**src/rtl/imem_loader.sv**
```systemverilog
// Boot-time instruction memory loader: assembles a little-endian byte stream
// (length, data words, checksum) into word writes and holds the core until verified.
module imem_loader #(
    parameter int DATA_WIDTH = 32,
    parameter int DATA_BYTES = 4,
    parameter int ADDR_WIDTH = 10
) (
    input  logic                    clk,
    input  logic                    rst,
    input  logic                    start_i,
    input  logic [7:0]              byte_i,
    input  logic                    byte_valid_i,
    output logic                    byte_ready_o,
    output logic [DATA_WIDTH-1:0]   wdata_o,
    output logic [ADDR_WIDTH-1:0]   waddr_o,
    output logic [DATA_BYTES-1:0]   wen_o,
    output logic                    core_hold_o,
    output logic                    done_o,
    output logic                    err_o,
    output logic [ADDR_WIDTH:0]     word_cnt_o
);

    localparam int CNT_W = (DATA_BYTES > 1) ? $clog2(DATA_BYTES) : 1;
    localparam logic [CNT_W-1:0]      LAST_BYTE = CNT_W'(DATA_BYTES - 1);
    localparam logic [DATA_WIDTH-1:0] MAX_WORDS = DATA_WIDTH'(1) << ADDR_WIDTH;
    localparam logic [ADDR_WIDTH:0]   CNT_ONE   = (ADDR_WIDTH+1)'(1);

    // CHECK is the one-cycle registered compare between the last checksum byte and DONE/ERROR
    typedef enum logic [2:0] {
        S_IDLE,
        S_LEN,
        S_DATA,
        S_CSUM,
        S_CHECK,
        S_DONE,
        S_ERROR
    } state_t;

    state_t                 state_reg;
    logic [CNT_W-1:0]       byte_cnt_reg;
    logic [DATA_WIDTH-1:0]  shift_reg;
    logic [DATA_WIDTH-1:0]  csum_reg;
    logic [ADDR_WIDTH:0]    len_reg;
    logic                   csum_ok_reg;

    logic                   accept;
    logic                   last_byte;
    logic [DATA_WIDTH-1:0]  word_full;

    assign accept    = byte_valid_i && byte_ready_o;
    assign last_byte = accept && (byte_cnt_reg == LAST_BYTE);
    // Bytes shift in from the top, so the first byte of a field ends up in [7:0]
    assign word_full = {byte_i, shift_reg[DATA_WIDTH-1:8]};

    always_ff @(posedge clk or posedge rst) begin
        if (rst) begin
            state_reg    <= S_IDLE;
            byte_cnt_reg <= '0;
            shift_reg    <= '0;
            csum_reg     <= '0;
            len_reg      <= '0;
            csum_ok_reg  <= 1'b0;
            byte_ready_o <= 1'b0;
            wdata_o      <= '0;
            waddr_o      <= '0;
            wen_o        <= '0;
            core_hold_o  <= 1'b1;
            done_o       <= 1'b0;
            err_o        <= 1'b0;
            word_cnt_o   <= '0;
        end else begin
            // The write pulse lasts one cycle; address and count advance as it ends
            if (wen_o != '0) begin
                wen_o      <= '0;
                waddr_o    <= waddr_o + 1'b1;
                word_cnt_o <= word_cnt_o + CNT_ONE;
            end

            if (accept) begin
                shift_reg    <= word_full;
                byte_cnt_reg <= byte_cnt_reg + 1'b1;
            end

            case (state_reg)
                S_IDLE, S_DONE, S_ERROR: begin
                    if (start_i) begin
                        state_reg    <= S_LEN;
                        byte_ready_o <= 1'b1;
                        core_hold_o  <= 1'b1;
                        done_o       <= 1'b0;
                        err_o        <= 1'b0;
                        byte_cnt_reg <= '0;
                        word_cnt_o   <= '0;
                        waddr_o      <= '0;
                        csum_reg     <= '0;
                    end
                end
                S_LEN: begin
                    if (last_byte) begin
                        len_reg <= word_full[ADDR_WIDTH:0];
                        if (word_full == '0) begin
                            state_reg <= S_CSUM;
                        end else if (word_full > MAX_WORDS) begin
                            state_reg    <= S_ERROR;
                            byte_ready_o <= 1'b0;
                            err_o        <= 1'b1;
                        end else begin
                            state_reg <= S_DATA;
                        end
                    end
                end
                S_DATA: begin
                    if (last_byte) begin
                        wdata_o  <= word_full;
                        wen_o    <= '1;
                        csum_reg <= csum_reg + word_full;
                        if (word_cnt_o + CNT_ONE == len_reg) begin
                            state_reg <= S_CSUM;
                        end
                    end
                end
                S_CSUM: begin
                    if (last_byte) begin
                        csum_ok_reg  <= (word_full == csum_reg);
                        state_reg    <= S_CHECK;
                        byte_ready_o <= 1'b0;
                    end
                end
                S_CHECK: begin
                    if (csum_ok_reg) begin
                        state_reg   <= S_DONE;
                        done_o      <= 1'b1;
                        core_hold_o <= 1'b0;
                    end else begin
                        state_reg <= S_ERROR;
                        err_o     <= 1'b1;
                    end
                end
                default: begin
                    state_reg    <= S_IDLE;
                    byte_ready_o <= 1'b0;
                end
            endcase
        end
    end

endmodule

```
**config.mk**
```make
export PLATFORM = asap7
export DESIGN_NAME = imem_loader
export DESIGN_NICKNAME = d
export VERILOG_FILES = /design/src/rtl/imem_loader.sv
export SDC_FILE = /design/constraint.sdc
export NUM_CORES = 1
export LEC_CHECK = 0
export ABC_AREA = 1
export BUFFER_PORTS_ARGS = -buffer_cell BUFx2_ASAP7_75t_R
export CORE_ASPECT_RATIO = 1.5
export CORE_MARGIN = 1.5
export CORE_UTILIZATION = 35
export CORNER = TC
export DETAILED_ROUTE_END_ITERATION = 8
export PLACE_DENSITY_LB_ADDON = 0.12
export SKIP_LAST_GASP = 1
export SLEW_MARGIN = 20
export SYNTH_ARGS = -nofsm -noshare
export SYNTH_HDL_FRONTEND = slang
export SYNTH_SLANG_ARGS = --single-unit
```
**constraint.sdc**
```tcl
# times in ps, capacitances in fF
create_clock -name clk -period 1155 [get_ports clk]
set_input_delay 173.25 -clock clk [delete_from_list [all_inputs] [get_ports clk]]
set_output_delay 173.25 -clock clk [all_outputs]
set_load 0.5 [all_outputs]
```
Word-level counts from Yosys, hierarchy flattened:

Index checks and enable logic that the tools add are counted.

* bits in registers: 142
* output and inout bits: 61
* logic and storage cells: 96

* order comparisons: 1
* muxes and demuxes: 40
* add/sub/neg operators: 4
* bitwise gates (word level): 1
* eq/ne operators: 18
* reductions and logical operators: 18

Operators by type and width (count)
* 32-bit two-way mux: 2
* 32-bit case mux with 2 select lines: 1
* 11-bit two-way mux: 3
* 32-bit adder: 1
* 32-bit equality test: 1
* 32-bit by 11-bit greater-than comparator with 1-bit output, second input constant: 1
* 32-bit zero test: 1
* 10-bit two-way mux: 3
* 3-bit two-way mux: 7
* 2-bit != test, second input constant: 9
* 3-bit case mux with 5 select lines: 1
* 1-bit two-way mux: 12
* 4-bit two-way mux: 3
* 6-bit AND reduction: 2
* 11-bit by 1-bit adder with 11-bit output, second input constant: 1
* 11-bit equality test: 1
* 10-bit by 1-bit adder with 10-bit output, second input constant: 1
* 3-bit equality test, second input constant: 3
* 2-bit two-way mux: 4
* 3-bit by 2-bit equality test with 1-bit output, second input constant: 2
* 2-bit AND reduction: 3
* 3-bit AND reduction: 2
* 5-bit AND reduction: 1
* 1-bit case mux with 2 select lines: 2
* other kinds (13): 15

Depth between registers and ports, before layout:

Gate-level depths: netlist of the first run.

* depth in word-level cells: 5
* mapped depth: 12
* mapped depth without buffers: 12

Worst setup path before layout of the first run:

Ideal clock, no wire load.

* kind: input to register
* start point: input byte_valid_i
* end point: register csum_reg[16]
* library setup time: 27.8 ps
* setup slack: 761.1 ps
* cell stages on the path: 10
* arrival: 366.1 ps
* path through: INVx1 NOR2x1 NAND2x1 NOR2x1 INVx1 AO21x1 NOR2x1 BUFx3 BUFx6f OAI22x1

* longest elaborated chain between the ends: 4

Ends and longest elaborated chain
* start: declaration: RTL line 12 `input logic byte_valid_i,`
* 1-bit logical AND: RTL line 50 `assign accept = byte_valid_i && byte_ready_o;`
* 1-bit logical AND: RTL line 51 `assign last_byte = accept && (byte_cnt_reg == LAST_BYTE);`
* 2-bit != test (no source line)
* 3-bit AND reduction (no source line)
* end signal: assignment: RTL line 116 `csum_reg <= csum_reg + word_full;`
* end: declaration: RTL line 42 `logic [DATA_WIDTH-1:0] csum_reg;`

Every way passes these cells.
A chain may end at the register's enable or synchronous reset.

Final worst setup path of the first run:

* start point: input byte_valid_i
* end point: register csum_reg[9]

Same word-level chain as after synthesis.

==> impl_metrics.csv, run 1 <==
group,metric,value,unit
critical_path,critPathBufInv,6,
pwr,p_leak,119,nW
layout,syn2layout_area_growth,15.9,%
logic_synthesis,synth_seq_cells,131,
routing,antenna_left,0,
critical_path,critPathMaxFanout,39,
layout,layoutNonFillerInstCount,1392,
sta,fmax,1.70,GHz
logic_synthesis,yosysSeqAreaShare,37.9,%
clock_network,holdBufCountCts,0,
critical_path,cp_slowest_cell,"BUFx3",
placement,dpl.hpwl,2410,µm
routing,drt-initial-drc-count,155,
sta,rsz0062_at_grt,"false",
logic_synthesis,synth_comb_area_leader,"simple AND/OR/NAND/NOR gates",
logic_synthesis,yosys.area_share.simple,24.6,%
routing,wl_m3,1770,µm
clock_network,cts_resized,0,
critical_path,cpMostUsedCell,"BUFx3",
sta,period_minus_slack,590,ps
logic_synthesis,avgSynthCellArea,0.129,µm²
sta,hold_viol,0,
layout,drive_above_1_share,24.5,%
critical_path,end_kind,"register",
logic_synthesis,synth_area,131,µm²
clock_network,insertion_delay,80,ps
clock_network,cts_tree,"done",
die,start_util,35.3,%
clock_network,clk_pin_slew_worst_paths,13,ps
logic_synthesis,synthCells,1015,
die,rows,87,
critical_path,max_stage_delay,75,ps
clock_network,cts-buffers-inserted,17,
placement,portBuffers,72,
pwr,max-vdd-ir-drop,1.72,mV
worst_hold_path,hp-class,"reg2reg",
routing,top_layer,"M5",
routing,routedWlPerCell,2.21,µm
layout,nFillCells,2013,
global_routing,grt.total_usage,7.53,%
placement,dpl.cell_count,1360,
sta,slew_headroom,25.4,%
die,pin_count,73,
layout,seqCellArea,49.7,µm²
routing,vias,8998,
sta,finalSetupTns,0,ps
routing,drt-pass1-iter-count,4,
logic_synthesis,ys_types,39,
global_routing,overflow,0,
critical_path,cp_cell_sequence,"BUFx2, INVx1, NOR2x1, BUFx3, NAND2x1, NOR2x1, BUFx3, AND2x2, INVx2, BUFx3, AO21x1, OAI22x1",
run_status,status,"complete, no violations",
die,die_h,26.7,µm
layout,nets,1218,
critical_path,worstSetupPathType,"in2reg",
routing,drc_errors,0,
routing,m2Wirelength,1110,µm
global_routing,grt_pass1_wl,4650,µm
die,core,370,µm²
sta,skew,6.11,ps
clock_network,cts_setup_buffers,0,
layout,diodes,0,
clock_network,h-tree-depth,4,
critical_path,crit_family,"buffers and inverters",
die,die_width,18.8,µm
job,drv_cap,0,
sta,slew_violations,0,
sta,worstMarginPinSlew,239,ps
placement,place_congestion,0.542,
clock_network,cts_root_buf,"BUFx8",
layout,multi_input_area,71.0,µm²
logic_synthesis,synth_compound_area_share,21.7,%
logic_synthesis,synth_xor_xnor_area_share,7.61,%
global_routing,grt_max_degree,74,
routing,wl_m4,132,µm
routing,viasPerCell,6.46,
clock_network,clock_sinks,131,
logic_synthesis,yosysWarnings,1,
routing,wirelength,3080,µm
die,dieArea,501,µm²
logic_synthesis,synthAdderAreaFrac,0.356,%
critical_path,required,1201,ps
clock_network,clockBufferDepth,2,
sta,finalSetupViolCount,0,
critical_path,cp-start-kind,"input pin",
pwr,powerDensity,3990,mW/mm²
sta,fin_crit_sh,51.0,%
critical_path,crit_arrival,635,ps
global_routing,grt_pass1_vias,8364,
## cell families (layout without fill, tap and decap cells)
group	Yosys count	in the layout
and+or+nand+nor	342	342
AOI/OAI and AO/OA	274	274
buffers and inverters	202	275
DFF	131	131
xor gates and xnor gates	62	62
adders and majority gates	3	3
other	1	131
## through the flow
stage	setup WS, ps	util (%)	power [mW]	area [µm²]	hold slack, ps
6_report	565	41.0	0.606	152	60.9
5_1_grt	538	41.0	0.630	152	61.4
4_1_cts	559	41.0	0.612	152	60.3
3_5_place_dp	486	39.0	0.429	145	59.5
3_3_place_gp	491	39.0	0.429	145	60.1
2_1_floorplan	483	-	0.389	137	57.8
## worst paths after layout
kind                         startpoint             to  slack (ps)  depth (start not counted)
min                        csum_reg[31]   csum_reg[31]          61                          1
max in group asynchronous           rst   csum_reg[21]         833                          3
max reg2reg                state_reg[1]    csum_reg[9]         607                          7
max                        byte_valid_i    csum_reg[9]         565                         12
min in group asynchronous           rst  word_cnt_o[8]         108                          2
min reg2reg                csum_reg[31]   csum_reg[31]          61                          1
## cell usage in the layout, fill, tap and decap left out, types with 2 or more instances in the layout
cell type      n
INVx1        157
AO21x1       140
DFFASRHQNx1  131
TIEHIx1      131
NOR2x1        97
AND2x2        78
BUFx2         73
NAND2x1       56
AND3x1        55
XOR2x2        51
AOI21x1       48
OAI21x1       45
OAI22x1       20
BUFx16f       16
OA21x2        13
NAND3x1       10
XNOR2x2       10
OR2x2         10
INVx2          7
OR4x1          7
NAND2x2        6
AND4x1         5
OR3x1          5
BUFx3          5
INVx4          4
NOR2x2         4
NOR3x1         4
OA211x2        4
INVx5          4
INVx6          3
MAJx2          2
OR5x1          2
BUFx8          2
INVx3          2
## synth_stat cells
cell type,number,share of area [%]
NAND2x2,6,0.67
INVx4,1,0.067
TIEHIx1,1,0.033
XNOR2x2,10,1.2
BUFx6f,2,0.22
FAx1,1,0.16
OA211x2,4,0.36
OAI22x1,20,2.2
AND5x1,1,0.089
AO221x1,1,0.11
AND2x2,78,5.2
INVx2,6,0.27
XOR2x2,51,6.2
NOR2x2,4,0.45
BUFx2,28,1.6
OR5x1,2,0.18
OR2x2,10,0.67
OR3x1,5,0.33
AOI21x1,48,4.3
DFFASRHQNx1,131,38
AND4x1,5,0.39
OA21x2,13,1.0
OAI21x1,45,4.0
NOR3x1,4,0.49
AOI22x1,1,0.11
XOR2x1,1,0.13
AO21x1,140,9.4
MAJx2,2,0.20
NOR3x2,1,0.22
NOR2x1,97,6.5
OR4x1,7,0.55
AO22x1,1,0.10
AO32x1,1,0.089
NAND2x1,56,3.7
AND3x1,55,3.7
BUFx3,6,0.40
INVx1,159,5.3
NAND3x1,10,1.2
NAND3x2,1,0.22
## final cells by class
cell class                      instances  area share, %
Multi-Input combinational cell        681           46.8
Sequential cell                       131           32.7
Inverter                              166           4.91
Clock buffer                           20           3.80
Tie cell                              131           3.78
Timing Repair Buffer                   77           3.75
Tap cell                              174           3.34
Clock inverter                         12          0.923
## per-layer routing
metal  GRT usage [%]  vias up
M4              1.64       51
M3              17.8      257
M2              14.9     5178
M6                 0        0
M5              1.69        0
M1                 -     3512
M7                 0        -
## where the power goes
part           leakage [nW]  switching (mW)  internal (mW)
Sequential             19.5          0.0381          0.137
Clock                  10.5          0.0711          0.111
Combinational          89.2           0.144          0.105
## worst reg2reg max path: stages (launching register included)
cell and delay, ps:
DFFASRHQNx1 78, INVx1 37, AND3x1 124, AND2x2 76
INVx2 60, BUFx3 76, AO21x1 57, OAI22x1 13
No activity file was read; power rests on OpenSTA's default activity.
==> run 2, diff against run 1 <==
--- a/config.mk
+++ b/config.mk
@@ -5,7 +5,7 @@
 export SDC_FILE = /design/constraint.sdc
 export NUM_CORES = 1
 export LEC_CHECK = 0
-export ABC_AREA = 1
+export ABC_AREA = 0
 export BUFFER_PORTS_ARGS = -buffer_cell BUFx2_ASAP7_75t_R
 export CORE_ASPECT_RATIO = 1.5
 export CORE_MARGIN = 1.5
==> constraint.sdc (replaced) <==
# times in ps, capacitances in fF
create_clock -name clk -period 515 [get_ports clk]
set_input_delay 77.25 -clock clk [delete_from_list [all_inputs] [get_ports clk]]
set_output_delay 77.25 -clock clk [all_outputs]
set_load 0.5 [all_outputs]
==> run 2 against run 1 <==
Compared with the run above: hold slack worse by 49 ps; utilization is 0.26 points higher; via count grew 6.1%; routed wire length up 9.6%; synthesized area rose by 1.3%; worst setup slack lost 490 ps; final cell count is 3.5% lower; highest routed layer unchanged.
==> impl_metrics.csv, run 2 <==
group,metric,value,unit
critical_path,crit_arrival,498,ps
routing,vias,9547,
routing,wirelength,3380,µm
clock_network,holdBufCountCts,0,
clock_network,h-tree-depth,4,
routing,wl_m3,1900,µm
critical_path,end_kind,"register",
routing,routedWlPerCell,2.51,µm
logic_synthesis,synth_xor_xnor_area_share,10.4,%
global_routing,grt_max_degree,80,
routing,antenna_left,0,
logic_synthesis,yosys.area.top_type,"DFFASRHQNx1",
sta,fin_crit_sh,85.9,%
die,dieArea,507,µm²
layout,nFillCells,1954,
logic_synthesis,synth_seq_cells,131,
placement,dpl.hpwl,2510,µm
global_routing,grt_pass1_vias,8646,
global_routing,overflow,0,
pwr,max-vdd-ir-drop,4.56,mV
layout,syn2layout_area_growth,15.9,%
routing,drt-initial-drc-count,174,
critical_path,worstSetupPathType,"reg2reg",
clock_network,clk_pin_slew_worst_paths,12,ps
logic_synthesis,avgSynthCellArea,0.136,µm²
logic_synthesis,synth.area.top_cells,"DFFASRHQNx1, XNOR2x2, OA21x2",
routing,drt-pass1-iter-count,4,
sta,hold_viol,0,
pwr,powerDensity,13200,mW/mm²
job,drv_cap,0,
sta,finalSetupTns,0,ps
layout,nets,1170,
die,die_h,26.8,µm
sta,finalSetupViolCount,0,
layout,mostFrequentLayoutCells,"DFFASRHQNx1, TIEHIx1, INVx1",
sta,rsz0062_at_grt,"false",
clock_network,cts_setup_buffers,0,
clock_network,cts_root_buf,"BUFx8",
critical_path,cp-start-kind,"register",
logic_synthesis,synth_compound_area_share,22.2,%
die,die_width,18.9,µm
routing,drc_errors,0,
layout,fin_util,41.2,%
global_routing,grt_pass1_wl,5050,µm
sta,skew,9.68,ps
logic_synthesis,yosys.area_share.simple,20.8,%
routing,wl_m4,145,µm
routing,viasPerCell,7.11,
routing,m2Wirelength,1250,µm
logic_synthesis,synth_area,133,µm²
pwr,p_leak,122,nW
logic_synthesis,synth_top_area_share,37.4,%
run_status,status,"complete, no violations",
clock_network,clockBufferDepth,2,
clock_network,insertion_delay,83,ps
placement,place_congestion,0.560,
logic_synthesis,ys_types,38,
clock_network,clock_sinks,131,
logic_synthesis,ys_async_sr_fraction,100,%
clock_network,cts_resized,0,
sta,period_minus_slack,442,ps
sta,fmax,2.26,GHz
die,rows,87,
logic_synthesis,synthAdderAreaFrac,1.74,%
sta,slew_violations,0,
layout,diodes,0,
layout,drive_above_1_share,34.0,%
clock_network,cts_tree,"done",
worst_hold_path,hp-class,"in2async",
sta,worstMarginPinSlew,152,ps
global_routing,grt.total_usage,7.94,%
clock_network,cts-buffers-inserted,17,
die,pin_count,73,
logic_synthesis,synth_most_common_cell,"DFFASRHQNx1",
critical_path,reg2reg_from,"word_cnt_o[2]",
critical_path,rrSetupSlack,73,ps
logic_synthesis,yosysWarnings,1,
critical_path,rr_worst_depth,9,
sta,slew_headroom,52.6,%
logic_synthesis,synthCells,977,
logic_synthesis,synth_common_cells,"DFFASRHQNx1, INVx1, AND3x1, NAND2x1, OA21x2",
logic_synthesis,synth_comb_area_leader,"compound AO/OA/AOI/OAI gates",
critical_path,r2r-end,"state_reg[0]",
critical_path,required,570,ps
logic_synthesis,yosysSeqAreaShare,37.4,%
placement,portBuffers,72,
logic_synthesis,ys.flop_type,"DFFASRHQNx1",
die,core,373,µm²
die,start_util,35.6,%
critical_path,critPathMaxFanout,7,
placement,dp_slack,75.1,ps
sta,final.setup.worst_slack,72.6,ps
-- run 2: cell types whose count changed in the layout (fill, tap and decap cells not counted), moves of 22 or more --
cell     change
XNOR2x2     +34
AND2x2      -39
OR3x1       +35
NOR2x1      -80
AO21x1      -79
INVx1       -54
AOI21x1     -22
OA21x2      +56
-- run 2: worst max-delay path, stage by stage, from the launching register on --
cell         delay, ps
DFFASRHQNx1         78
OR4x1               59
OR3x1               42
OR2x2               38
OR3x2               48
XNOR2x1             24
OR5x1               38
OR5x1               40
OA211x2             34
OAI22x1             14
-- run 2: area by class of cell --
| cell class | count | area [µm²] | share of cell area [%] |
|---|---|---|---|
| inverter | 105 | 4.65 | 3.03 |
| clock inverter | 6 | 0.481 | 0.313 |
| timing repair buffer | 100 | 8.28 | 5.39 |
| multi-input combinational | 671 | 73.2 | 47.6 |
| tap | 174 | 5.07 | 3.30 |
| tie | 131 | 5.73 | 3.73 |
| sequential | 131 | 49.7 | 32.3 |
| clock buffer | 25 | 6.69 | 4.35 |
-- run 2: metal layers --
| layer | global-route usage (%) | part of all wire [%] | vias up |
|---|---|---|---|
| M6 | 0 | 0 | 0 |
| M3 | 18.4 | 56 | 358 |
| M5 | 1.76 | 2.4 | 0 |
| M1 | - | - | 3525 |
| M4 | 1.71 | 4.3 | 63 |
| M2 | 16.2 | 37 | 5601 |
| M7 | 0 | 0 | - |
-- run 2: through the flow --
stage          area (µm²)  power [mW]  hold WS [ps]  std cells
2_1_floorplan         138        1.43          55.0       1107
3_3_place_gp          146        1.61          58.2       1311
3_5_place_dp          146        1.61          58.9       1311
4_1_cts               153        2.04          24.4       1342
5_1_grt               154        2.10          9.00       1343
6_report              154        2.03          12.2       1343
-- run 2: worst max-delay path by stage --
| stage | from | end | slack [ps] |
|---|---|---|---|
| 3_5_place_dp | word_cnt_o[1] | state_reg[0] | 75 |
| 3_3_place_gp | word_cnt_o[1] | state_reg[0] | 79 |
| 6_report | word_cnt_o[2] | state_reg[0] | 73 |
| 4_1_cts | word_cnt_o[1] | state_reg[0] | 71 |
| 2_1_floorplan | word_cnt_o[0] | state_reg[0] | 84 |
| 5_1_grt | shift_reg[9] | csum_reg[24] | 60 |
-- run 2: logic make-up (layout without fill, tap and decap cells) --
family / Yosys count / after routing
AND/OR/NAND/NOR: 308 / 308
AO/OA/AOI/OAI: 260 / 260
buffers and inverters: 174 / 236
flip-flops: 131 / 131
XOR/XNOR: 86 / 86
adder cells (fa/ha/maj): 17 / 17
other: 1 / 131
-- run 2: power breakdown --
group	switching (mW)	total, mW	internal, mW
clock network	0.144	0.419	0.275
logic	0.563	1.11	0.542
registers	0.117	0.503	0.387
total	0.823	2.03	1.20
==> run 3, diff against run 2 <==
--- a/config.mk
+++ b/config.mk
@@ -8,11 +8,11 @@
 export ABC_AREA = 0
 export BUFFER_PORTS_ARGS = -buffer_cell BUFx2_ASAP7_75t_R
 export CORE_ASPECT_RATIO = 1.5
-export CORE_MARGIN = 1.5
 export CORE_UTILIZATION = 35
 export CORNER = TC
 export DETAILED_ROUTE_END_ITERATION = 8
 export PLACE_DENSITY_LB_ADDON = 0.12
+export RECOVER_POWER = 50
 export SKIP_LAST_GASP = 1
 export SLEW_MARGIN = 20
 export SYNTH_ARGS = -nofsm -noshare
==> run 3 against run 2 <==
Compared with the run above: the flow now finishes with violations (max-capacitance violations, max-slew violations); die area is 8.8% lower; global-route usage grew 0.69 points; clock skew is 2.2 ps lower; critical path type unchanged; critical endpoint unchanged.
==> impl_metrics.csv, run 3 (synthesis results as in run 2) <==
group,metric,value,unit
run_status,status,"finished, violations left",
run_status,violations,"max-capacitance violations, max-slew violations",
placement,placed_area,146,µm²
critical_path,critPathBufInv,0,
critical_path,end_kind,"register",
placement,portBuffers,72,
clock_network,clock_sinks,131,
clock_network,cts-buffers-inserted,17,
sta,rsz0062_at_grt,"false",
routing,viasPerCell,7.08,
sta,holdWs,33.6,ps
critical_path,cp_slowest_cell,"DFFASRHQNx1",
routing,antenna_left,0,
routing,vias,9516,
placement,place_congestion,0.577,
die,dieArea,462,µm²
global_routing,grt_pass1_vias,8629,
critical_path,crit_arrival,495,ps
sta,fmax,2.26,GHz
sta,worstMarginPinSlew,527,ps
die,die_width,17.9,µm
job,drv_cap,1,
sta,slew_headroom,-64.7,%
sta,final.setup.worst_slack,73.0,ps
clock_network,clk_pin_slew_worst_paths,13,ps
clock_network,cts_setup_buffers,0,
layout,drive_above_1_share,34.0,%
critical_path,crit_family,"simple AND/OR/NAND/NOR gates",
routing,drt-initial-drc-count,197,
global_routing,overflow,0,
clock_network,cts_resized,0,
clock_network,cts_tree,"done",
sta,slew_violations,61,
clock_network,insertion_delay,80,ps
sta,skew,7.51,ps
clock_network,clockBufferDepth,2,
layout,syn2layout_area_growth,15.5,%
routing,routedWlPerCell,2.47,µm
global_routing,grt_pass1_wl,4920,µm
layout,fin_util,40.8,%
die,rows,88,
layout,nFillCells,2014,
sta,finalSetupTns,0,ps
global_routing,grt_max_degree,61,
critical_path,cp-start-kind,"register",
worst_hold_path,hp-class,"in2reg",
placement,dpl.cell_count,1313,
sta,hold_viol,0,
routing,wirelength,3320,µm
critical_path,cp_cell_sequence,"OR4x1, OR3x1, OR2x2, OR3x2, XNOR2x1, OR5x1, OR5x1, OA211x2, OAI22x1",
die,die_h,25.8,µm
layout,final_area,153,µm²
pwr,powerDensity,13300,mW/mm²
sta,period_minus_slack,442,ps
layout,mostFrequentLayoutCells,"DFFASRHQNx1, TIEHIx1, INVx1",
layout,layoutNonFillerInstCount,1345,
critical_path,cpMostUsedCell,"OR5x1",
clock_network,holdBufCountCts,0,
placement,dpl.hpwl,2480,µm
placement,dp_slack,77.2,ps
die,start_util,35.3,%
die,core,376,µm²
routing,drt-pass1-iter-count,4,
critical_path,worstSetupPathType,"reg2reg",
clock_network,h-tree-depth,4,
sta,fin_crit_sh,85.8,%
routing,drc_errors,0,
critical_path,max_stage_delay,78,ps
global_routing,grt.total_usage,8.63,%
die,pin_count,73,
sta,finalSetupViolCount,0,
layout,nets,1169,
critical_path,critPathMaxFanout,7,
critical_path,required,568,ps
pwr,max-vdd-ir-drop,3.91,mV
pwr,power,2.03,mW
clock_network,cts_root_buf,"BUFx8",
layout,diodes,0,
pwr,p_leak,121,nW
-- run 3: changes by cell type in the layout (fill, tap and decap cells not counted), sizes merged --
| cell | before | now |
|---|---|---|
| INV | 111 | 114 |
| BUF | 125 | 122 |
-- run 3: worst paths after layout --
kind                          startpoint  cells after the start             to  slack [ps]
max                        word_cnt_o[2]                      9   state_reg[0]          73
min                            byte_i[7]                      2  shift_reg[31]          34
max reg2reg                word_cnt_o[2]                      9   state_reg[0]          73
min reg2reg                       done_o                      1         done_o          58
max in group asynchronous            rst                      3     wdata_o[3]         124
min in group asynchronous            rst                      2     waddr_o[9]         132
-- run 3: power breakdown --
part / switching [mW] / internal (mW)
sequential: 0.120 / 0.387
combinational: 0.564 / 0.539
clock: 0.152 / 0.272
-- run 3: per-layer routing --
layer | up-vias | wire length, µm | GRT usage [%]
M1 | 3524 | - | -
M2 | 5554 | 1200 | 17.7
M3 | 373 | 1880 | 20.1
M4 | 65 | 155 | 1.58
M5 | 0 | 78 | 2.07
M6 | 0 | 0 | 0
M7 | - | 0 | 0
-- run 3: final cells by class --
cell class	count	area (µm²)	share of cell area (%)
Timing Repair Buffer	99	7.68	5.01
Tie cell	131	5.73	3.74
Clock buffer	23	6.47	4.22
Multi-Input combinational cell	671	73.2	47.7
Clock inverter	9	0.787	0.514
Sequential cell	131	49.7	32.4
Tap cell	176	5.13	3.35
Inverter	105	4.61	3.01
-- run 3: worst reg2reg max path: cells and delay by family (launching register included) --
kind                      cells  stage delay (ps)
xor gates and xnor gates      1               25
DFF                           1               78
AOI/OAI and AO/OA             2               48
and+or+nand+nor               6              264
